==> config.mk <==
export PLATFORM = ihp-sg13g2
export DESIGN_NAME = ready_valid_fifo
export DESIGN_NICKNAME = d
export VERILOG_FILES = /design/src/rtl/ready_valid_pkg.sv /design/src/rtl/ready_valid_fifo_mem.sv /design/src/rtl/ready_valid_fifo.sv
export SDC_FILE = /design/constraint.sdc
export NUM_CORES = 1
export LEC_CHECK = 0
export BUFFER_PORTS_ARGS = -buffer_cell sg13g2_buf_2
export CORE_MARGIN = 25
export CORE_UTILIZATION = 40
export DETAILED_ROUTE_END_ITERATION = 10
export GPL_TIMING_DRIVEN = 0
export PLACE_DENSITY_LB_ADDON = 0.12
export SLEW_MARGIN = 10
export SYNTH_ARGS = -nofsm -noshare
export SYNTH_HDL_FRONTEND = slang
export SYNTH_SLANG_ARGS = --single-unit
==> constraint.sdc <==
create_clock -name clk -period 1.66 [get_ports clk]
set_input_delay 0.332 -clock clk [delete_from_list [all_inputs] [get_ports clk]]
set_output_delay 0.332 -clock clk [all_outputs]
set_load 0.05 [all_outputs]
==> src/rtl/ready_valid_pkg.sv <==
// Shared constants and helpers for the ready/valid FIFO.
package ready_valid_pkg;

    localparam int RV_FIFO_MIN_DEPTH = 2;

    function automatic int rv_ptr_width(input int depth);
        return $clog2(depth);
    endfunction

endpackage

==> src/rtl/ready_valid_fifo_mem.sv <==
// DEPTH x DATA_WIDTH register array: synchronous write, combinational read, no reset.
module ready_valid_fifo_mem
    import ready_valid_pkg::*;
#(
    parameter int DATA_WIDTH = 32,
    parameter int DEPTH      = 4
) (
    input  logic                             clk,
    input  logic                             we,
    input  logic [rv_ptr_width(DEPTH)-1:0]   waddr,
    input  logic [DATA_WIDTH-1:0]            wdata,
    input  logic [rv_ptr_width(DEPTH)-1:0]   raddr,
    output logic [DATA_WIDTH-1:0]            rdata
);

    logic [DATA_WIDTH-1:0] mem [DEPTH];

    always_ff @(posedge clk) begin
        if (we) mem[waddr] <= wdata;
    end

    assign rdata = mem[raddr];

endmodule

==> src/rtl/ready_valid_fifo.sv <==
// Ready/valid FIFO with registered in_ready; optional empty-path bypass
// enabled by defining READY_VALID_FIFO_BYPASS_EN.
module ready_valid_fifo
    import ready_valid_pkg::*;
#(
    parameter int DATA_WIDTH = 32,
    parameter int DEPTH      = 4
) (
    input  logic                      clk,
    input  logic                      rst_n,
    input  logic [DATA_WIDTH-1:0]     in_data,
    input  logic                      in_valid,
    output logic                      in_ready,
    output logic [DATA_WIDTH-1:0]     out_data,
    output logic                      out_valid,
    input  logic                      out_ready,
    output logic [$clog2(DEPTH):0]    level
);

    localparam int PTR_W = rv_ptr_width(DEPTH);

    typedef logic [PTR_W-1:0]      ptr_t;
    typedef logic [PTR_W:0]        count_t;
    typedef logic [DATA_WIDTH-1:0] data_t;

    localparam count_t DEPTH_C = count_t'(DEPTH);

    if (DEPTH < RV_FIFO_MIN_DEPTH || (DEPTH & (DEPTH - 1)) != 0) begin : g_bad_depth
        $error("ready_valid_fifo: DEPTH must be a power of two and >= 2");
    end

    ptr_t   wr_ptr, rd_ptr;
    count_t count, count_next;
    data_t  mem_rdata;
    logic   empty, push_hs, bypass, wr_en, pop;

    assign empty   = (count == '0);
    assign push_hs = in_valid && in_ready;

`ifdef READY_VALID_FIFO_BYPASS_EN
    // An empty FIFO with a ready consumer hands the beat straight across.
    assign bypass    = empty && push_hs && out_ready;
    assign out_valid = empty ? push_hs : 1'b1;
    assign out_data  = empty ? in_data : mem_rdata;
`else
    assign bypass    = 1'b0;
    assign out_valid = !empty;
    assign out_data  = mem_rdata;
`endif

    assign wr_en = push_hs && !bypass;
    assign pop   = !empty && out_ready;

    always_comb begin
        count_next = count;
        if (wr_en && !pop)      count_next = count + count_t'(1);
        else if (!wr_en && pop) count_next = count - count_t'(1);
    end

    // in_ready comes from next-state count so it never sees out_ready combinationally.
    always_ff @(posedge clk or negedge rst_n) begin
        if (!rst_n) begin
            wr_ptr   <= '0;
            rd_ptr   <= '0;
            count    <= '0;
            in_ready <= 1'b0;
        end else begin
            if (wr_en) wr_ptr <= wr_ptr + ptr_t'(1);
            if (pop)   rd_ptr <= rd_ptr + ptr_t'(1);
            count    <= count_next;
            in_ready <= (count_next != DEPTH_C);
        end
    end

    assign level = count;

    ready_valid_fifo_mem #(
        .DATA_WIDTH (DATA_WIDTH),
        .DEPTH      (DEPTH)
    ) u_mem (
        .clk   (clk),
        .we    (wr_en),
        .waddr (wr_ptr),
        .wdata (in_data),
        .raddr (rd_ptr),
        .rdata (mem_rdata)
    );

endmodule
==> flow_metrics.tcl, run 1 <==
set metrics [dict create \
    setup_viol 0 \
    synth_comb_area_leader "multiplexers" \
    worst_pin_slew_ps 356 \
    powerDensity_nw_per_um2 1180 \
    cts_inserted_buffers 49 \
    holdPathStages 3 \
    core_area_sq_um 26900 \
    cp-endpoint "out_data[0]" \
    grt_pass1_vias 4005 \
    path_clk_slew_ps 20 \
    synthSimpleGateAreaFrac_pct 2.06 \
    vias 3413 \
    drt-initial-drc-count 115 \
    grt-ovfl-total 0 \
    stdcell_area_sq_um 14500 \
    min-delay-path-class "in -> reg" \
    synth_compound_area_share_pct 0.641 \
    cts_num_sinks 136 \
    worst_setup_path_start_kind "register" \
    cts_hold_buf 0 \
    crit_path_start "rd_ptr[0]" \
    synth_top_cell_area_share_pct 60.4 \
    wire_per_inst_um 29.9 \
    synthDistinctLibCells 29 \
    netlist_area_sq_um 11000 \
    diodes 0 \
    crit_path_max_fanout 8 \
    drtAntennaViolNets 0 \
    p_leak_uw 0.898 \
    synth-seq-cells 136 \
    utilization_pct 53.8 \
    dr.pass1.iters 4 \
    finalHoldViolations 0 \
    yosys.area_share.xor_xnor_pct 0.789 \
    clk_path_buf_depth 3 \
    num_rows 43 \
    synth_cells 360 \
    drv_slew 0 \
    h-tree-depth 5 \
    clk_latency_ps 370 \
    grt_max_degree 17 \
    outcome "complete, but fails checks" \
    start_util_pct 41.0 \
    drive_above_1_share_pct 24.6 \
    timing.reg2reg.worst_path_depth 5 \
    gp_congestion 0.496 \
    fin_crit_sh_pct 95.5 \
    hpwl_mm 14.1 \
    grt_pass1_wl_mm 28.6 \
    grt_usage_pct 5.46 \
    yosys.area.top_type "dfrbpq_1" \
    cts-root-buf "buf_8" \
    die_w_um 216 \
    portBuffers 71 \
    hold_path_startpoint "out_ready" \
    max_slew_margin_pct 85.8 \
    dpl_cell_area_sq_um 12700 \
    skew_ps 4.61 \
    ys.flop_type "dfrbpq_1" \
    layout_commonest_cell "dfrbpq_1" \
    worstSetupEndpointType "output port" \
    syn_to_final_growth_pct 31.2 \
    boundaryPins 73 \
    r2r_end "u_mem.mem[0][19]" \
    p_total_uw 17100 \
    cts_tree "done" \
    ir_drop_mv 10.4 \
    cts-resized-gates 39 \
    drv_fanout 1 \
    synth_mux_area_share_pct 32.3 \
    ff2ff_setup_slack_ps 220 \
    drc 0 \
    drt_wl_total_mm 18.9 \
    nWellTaps 0 \
    required_ps 1330 \
    seq_area_frac_synth_pct 60.4 \
    violations "max-fanout violations" \
    maxCapViolations 0 \
    antenna_found_initial 0 \
    layout_common_cells "135 x dfrbpq_1, 128 x tiehi, 125 x mux2_1, 58 x buf_2, 49 x buf_8" \
    layout_min_cycle_time_ps 1580 \
    worstPathArrival_ps 1250 \
    crit_type "reg -> out" \
    yosys_warnings 1 \
    rsz0062_at_grt "false" \
    vias_per_cell 5.39 \
    postSynthAreaPerCell_sq_um 30.7 \
    die_area_sq_um 46700 \
    die_h_um 216 \
    nNetsFinal 663 \
    synth_area_leaders "dfrbpq_1 60%, mux2_1 21%, mux4_1 11%" \
    postCtsSetupRepairBufs 0 \
    fmaxAchievable_mhz 631 \
    r2r-start "in_ready" \
]
-- worst max-delay path, stage by stage (launching register included) --
cell and delay, ps:
dfrbpq_1 180, buf_8 100, buf_4 120, buf_8 110
mux4_1 260, buf_4 120
-- flip-flops by register name (all words and copies together), names as in the netlist --
register,flops
rd_ptr,2
u_mem.mem,128
wr_ptr,2
level,3
in_ready,1
-- metal layers --
layer | vias to the layer above | wire length (um) | GRT usage, %
Metal1 | 1908 | - | -
Metal3 | 7 | 8760 | 9.27
Metal5 | - | 0 | 0
Metal2 | 1498 | 10200 | 12.9
Metal4 | 0 | 15 | 0
-- layout make-up --
type	instances	area, sq um
plain buffers	23	410
inverters	4	21.8
tie cells	128	929
repair buffers	90	951
flip-flops and latches	136	6660
fillers	1395	12400
clock inverters	8	43.5
clock buffers	49	1500
multi-input cells	195	3950
-- through the flow --
| stage | setup slack, ps | instances | hold WS [ps] | setup TNS, ps |
|---|---|---|---|---|
| after floorplan | 424 | 487 | 299 | 0 |
| after global placement | 208 | 558 | 308 | 0 |
| after detailed placement | -22.6 | 577 | 309 | -93.7 |
| after CTS | 20.7 | 633 | 143 | 0 |
| after global routing | 2.39 | 633 | 147 | 0 |
| final | 75.5 | 633 | 166 | 0 |
-- worst min-delay path by stage --
stage / to
after CTS: rd_ptr[0]
after global routing: rd_ptr[0]
after global placement: u_mem.mem[2][29]
final: rd_ptr[0]
after detailed placement: u_mem.mem[1][29]
after floorplan: u_mem.mem[1][10]
-- cells by family (layout without fill, tap and decap cells) --
| group | after synthesis | in the layout |
|---|---|---|
| other | 1 | 128 |
| AOI/OAI and AO/OA | 6 | 6 |
| muxes | 161 | 161 |
| xor gates and xnor gates | 6 | 6 |
| and+or+nand+nor | 22 | 22 |
| DFF | 136 | 136 |
| buffers and inverters | 28 | 174 |
-- power breakdown --
group | switching (uW) | internal [uW]
Sequential | 570 | 6720
Combinational | 2770 | 2990
Clock | 1160 | 2870
Total | 4500 | 12600
-- cells in the mapped netlist, drive strengths merged, types with 2 or more instances --
cell    instances
dfrbpq        136
mux2          129
mux4           32
buf            24
xnor2           6
nor3            5
inv             4
a221oi          3
and2            2
nand2           2
nand3           2
nor2            2
nor4            2
o21ai           2
or2             2
Power figures use the tool's default switching activity.
==> run 2: changes to the inputs <==
CELL_PAD_IN_SITES_DETAIL_PLACEMENT = 0   (was not set)
CELL_PAD_IN_SITES_GLOBAL_PLACEMENT = 1   (was not set)
==> flow_metrics.tcl, run 2 (synthesized netlist as in run 1, its figures left out) <==
set metrics [dict create \
    cts-root-buf "buf_8" \
    setup_viol 0 \
    fin_crit_sh_pct 95.3 \
    drt-initial-drc-count 105 \
    cts_inserted_buffers 49 \
    required_ps 1330 \
    grt_pass1_wl_mm 29.7 \
    violations "max-fanout violations" \
    clk_path_buf_depth 3 \
    drc 0 \
    finalHoldViolations 0 \
    die_h_um 216 \
    route.metal3.wl_mm 8.73 \
    portBuffers 71 \
    grt_pass1_vias 4071 \
    r2r_end "u_mem.mem[0][31]" \
    gp_congestion 0.497 \
    worst_setup_path_start_kind "register" \
    drt_wl_total_mm 19.3 \
    worstPathArrival_ps 1250 \
    holdWs_ps 172 \
    crit_path_max_fanout 8 \
    p_total_uw 17200 \
    p_leak_uw 0.899 \
    drv_slew 0 \
    holdPathEnd "u_mem.mem[1][24]" \
    hpwl_mm 14.3 \
    vias 3459 \
    num_rows 43 \
    dr.pass1.iters 4 \
    max_slew_margin_pct 86.3 \
    fmaxAchievable_mhz 632 \
    nNetsFinal 663 \
    start_util_pct 41.0 \
    die_w_um 216 \
    grt_max_degree 17 \
    boundaryPins 73 \
    largest_reg_flops 128 \
    drive_above_1_share_pct 24.6 \
    h-tree-depth 5 \
    cts_num_sinks 136 \
    outcome "complete, but fails checks" \
    maxCapViolations 0 \
    layout_common_cells "135 x dfrbpq_1, 128 x tiehi, 125 x mux2_1, 57 x buf_2, 52 x buf_8" \
    crit_type "reg -> out" \
    utilization_pct 53.9 \
    combinationalPowerShare_pct 33.9 \
    ff2ff_setup_slack_ps 190 \
    skew_ps 8.32 \
    pwr-share-clk_pct 23.6 \
    hold_path_startpoint "in_data[24]" \
    vias_per_cell 5.46 \
    switchingPower_uw 4560 \
    num-fill-cells 1383 \
    worstSetupEndpointType "output port" \
    cts_tree "done" \
    grt_usage_pct 5.66 \
    diodes 0 \
    instances_no_fill 633 \
    layout_min_cycle_time_ps 1580 \
    nWellTaps 0 \
    ir_drop_mv 13.5 \
    postCtsSetupRepairBufs 0 \
    min-delay-path-class "in -> reg" \
    placed_cells 577 \
    syn_to_final_growth_pct 31.5 \
    drv_fanout 1 \
    wl_metal4_um 57 \
    r2r-start "in_ready" \
    seq_area_sq_um 6660 \
    layout_commonest_cell "dfrbpq_1" \
    worst_pin_slew_ps 344 \
    detail_route.wirelength.metal2_mm 10.6 \
    p_sw_share_pct 26.6 \
    holdPathStages 2 \
    timing.reg2reg.worst_path_depth 5 \
    path_clk_slew_ps 20 \
    clk_latency_ps 370 \
    wire_per_inst_um 30.5 \
    multi_input_area_sq_um 3950 \
    antenna_found_initial 0 \
    seqPwrFrac_pct 42.5 \
    powerDensity_nw_per_um2 1180 \
    core_area_sq_um 26900 \
    intPower_uw 12600 \
    largest-register "u_mem.mem" \
    die_area_sq_um 46700 \
    drtAntennaViolNets 0 \
    grt-ovfl-total 0 \
]
run 2: cell count changes in the layout (fill, tap and decap cells not counted):
| cell | delta |
|---|---|
| buf_2 | -1 |
| buf_4 | -2 |
| buf_8 | +3 |
run 2: worst max-delay path, stage by stage (launching register included):
cell and delay [ps]:
dfrbpq_1 190, buf_8 110, buf_8 90, buf_8 100, mux4_1 260, buf_4 120
run 2: area by class of cell:
| class | count | area share (%) |
|---|---|---|
| Sequential cell | 136 | 45.9 |
| Clock inverter | 8 | 0.300 |
| Timing Repair Buffer | 90 | 6.55 |
| Tie cell | 128 | 6.40 |
| Buffer | 23 | 3.05 |
| Inverter | 4 | 0.150 |
| Clock buffer | 49 | 10.4 |
| Multi-Input combinational cell | 195 | 27.2 |
run 2: worst max path at each step:
stage	from	end	slack, ps	depth (start not counted)
after CTS	rd_ptr[0]	out_data[0]	-30	5
after global routing	rd_ptr[0]	out_data[20]	-9	5
after detailed placement	rd_ptr[0]	out_data[7]	-30	5
final	rd_ptr[0]	out_data[8]	80	5
after floorplan	rd_ptr[0]	out_data[0]	420	3
after global placement	rd_ptr[1]	out_data[7]	220	4
run 2: per-stage QoR:
stage               TNS [ps]  cell area [sq um]  setup slack, ps
global route           -12.9              14500            -9.05
global placement           0              12600              220
CTS                     -329              14500            -33.2
detailed placement      -127              12700            -25.8
floorplan                  0              12000              424
finish                     0              14500             78.6
run 2: layer usage:
metal	up-vias	global-route usage, %	part of all wire [%]
Metal1	1905	-	-
Metal2	1540	13.7	55
Metal3	14	9.36	45
Metal4	0	0	0.29
Metal5	-	0	0
run 2: what timing repair did:
item,in CTS,in global routing
endpoints found under the setup margin,27,25
cloned,0,0
gates resized for setup,37,6
hold buffers,0,0
run 2: power by group through the flow:
stage / registers (uW) / clock network (uW) / logic, uW
floorplan: 7170 / 0 / 4240
global placement: 7270 / 0 / 5490
detailed placement: 7330 / 0 / 5620
CTS: 7320 / 4120 / 5900
global route: 7440 / 4300 / 6210
finish: 7300 / 4060 / 5820
==> run 3: changes to the inputs <==
CORE_MARGIN = 22   (was 25)
clock period = 1.5 ns   (was 1.66 ns; I/O delays follow)
==> flow_metrics.tcl, run 3 (synthesized netlist as in run 1, its figures left out) <==
set metrics [dict create \
    start_util_pct 41.0 \
    drc 0 \
    path_buf_inv 4 \
    h-tree-depth 5 \
    worst_pin_slew_ps 304 \
    grt_usage_pct 6.06 \
    largest-register "u_mem.mem" \
    grt_pass1_vias 4110 \
    finalSetupTns_ps 0 \
    num_rows 43 \
    crit_slowest_cell "mux4_1" \
    drive_above_1_share_pct 25.3 \
    wire_per_inst_um 29.9 \
    p_leak_uw 0.879 \
    clk_latency_ps 370 \
    core_area_sq_um 26900 \
    portBuffers 71 \
    utilization_pct 55.7 \
    layout_common_cells "135 x dfrbpq_1, 128 x tiehi, 125 x mux2_1, 60 x buf_8, 45 x buf_2" \
    clk_path_buf_depth 3 \
    setup_viol 0 \
    antenna_found_initial 0 \
    worstPathArrival_ps 1190 \
    rsz0062_at_grt "true" \
    nNetsFinal 679 \
    crit_chain "buf_8 -> buf_16 -> buf_16 -> mux4_1 -> buf_8" \
    vias_per_cell 5.47 \
    cts_inserted_buffers 49 \
    place_worst_setup_slack_ps -159 \
    grt-ovfl-total 0 \
    die_h_um 210 \
    grt_pass1_wl_mm 29.7 \
    num-fill-cells 1357 \
    cts_hold_buf 0 \
    layout_min_cycle_time_ps 1490 \
    cts_tree "done" \
    die_area_sq_um 44100 \
    min-delay-path-class "in -> reg" \
    pwr-share-clk_pct 22.8 \
    max_stage_delay_ps 260 \
    fin_crit_sh_pct 99.1 \
    ir_drop_mv 20.5 \
    diodes 0 \
    die_w_um 210 \
    route.metal3.wl_mm 9.08 \
    cp_top_family "buffers and inverters" \
    worst_setup_path_start_kind "register" \
    required_ps 1200 \
    p_sw_share_pct 26.2 \
    detail_route.wirelength.metal2_mm 10.2 \
    boundaryPins 73 \
    gp_congestion 0.507 \
    drt-initial-drc-count 121 \
    layout_commonest_cell "dfrbpq_1" \
    drv_fanout 1 \
    powerDensity_nw_per_um2 1320 \
    largest_reg_flops 128 \
    dr.pass1.iters 4 \
    drv_slew 0 \
    syn_to_final_growth_pct 36.0 \
    crit_type "reg -> out" \
    crit_path_max_fanout 8 \
    grt_max_degree 17 \
    outcome "complete, but fails checks" \
    setup_ws_ps 13.5 \
    path_clk_slew_ps 20 \
    violations "max-fanout violations" \
    wl_metal4_um 80 \
    cts_num_sinks 136 \
    seqPwrFrac_pct 40.9 \
    drtAntennaViolNets 0 \
    finalHoldViolations 0 \
    combinationalPowerShare_pct 36.3 \
    switchingPower_uw 5180 \
    nWellTaps 0 \
    cts-root-buf "buf_8" \
    maxCapViolations 0 \
    worstSetupEndpointType "output port" \
    max_slew_margin_pct 87.9 \
    intPower_uw 14600 \
    drt_wl_total_mm 19.4 \
    skew_ps 2.86 \
    vias 3550 \
    fmaxAchievable_mhz 673 \
    hpwl_mm 14.0 \
]
-- run 3: changes by cell type in the layout (fill, tap and decap cells not counted) --
cell,change
buf_4,+6
buf_1,+8
buf_2,-12
buf_16,+6
buf_8,+8
-- run 3: area by class of cell --
class	instances	area [sq um]	area share, %
flip-flops and latches	136	6660	44.4
plain buffers	23	519	3.46
repair buffers	106	1370	9.14
clock buffers	49	1500	10.0
inverters	4	21.8	0.145
tie cells	128	929	6.19
clock inverters	8	43.5	0.290
multi-input cells	195	3950	26.3
-- run 3: what timing repair did --
item	in CTS	in global routing
hold endpoints to repair	0	0
setup buffers	5	11
gates cloned	0	0
pin swaps	1	2
endpoints found under the setup margin	45	69
resized for setup	56	22
-- run 3: per-stage QoR --
| step | total power, uW | cell area [sq um] | instances | hold WS (ps) |
|---|---|---|---|---|
| 6_report | 19800 | 15000 | 649 | 144 |
| 5_1_grt | 20600 | 15000 | 649 | 122 |
| 4_1_cts | 19600 | 14700 | 638 | 115 |
| 3_5_place_dp | 14300 | 12700 | 577 | 309 |
| 3_3_place_gp | 14100 | 12600 | 558 | 308 |
| 2_1_floorplan | 12600 | 12000 | 487 | 299 |
-- run 3: power groups by stage --
stage | logic, uW | clock network [uW] | registers, uW
after floorplan | 4690 | 0 | 7940
after global placement | 6060 | 0 | 8040
after detailed placement | 6190 | 0 | 8110
after CTS | 6920 | 4570 | 8100
after global routing | 7620 | 4750 | 8230
final | 7180 | 4510 | 8080
-- run 3: path summary, 6_finish.rpt --
| kind | startpoint | to | slack [ps] | cells after the start |
|---|---|---|---|---|
| max | rd_ptr[0] | out_data[0] | 10 | 5 |
| min reg2reg | u_mem.mem[1][5] | u_mem.mem[1][5] | 310 | 1 |
| min | in_data[27] | u_mem.mem[3][27] | 140 | 2 |
| max in group asynchronous | rst_n | rd_ptr[0] | 1280 | 1 |
| max reg2reg | in_ready | u_mem.mem[3][4] | 180 | 6 |
| min in group asynchronous | rst_n | level[1] | 190 | 1 |
-- run 3: per-layer routing --
layer | vias to the layer above | global-route usage, % | share of wire, %
Metal1 | 1943 | - | -
Metal2 | 1585 | 14.3 | 53
Metal3 | 22 | 10.3 | 47
Metal4 | 0 | 0 | 0.41
Metal5 | - | 0 | 0
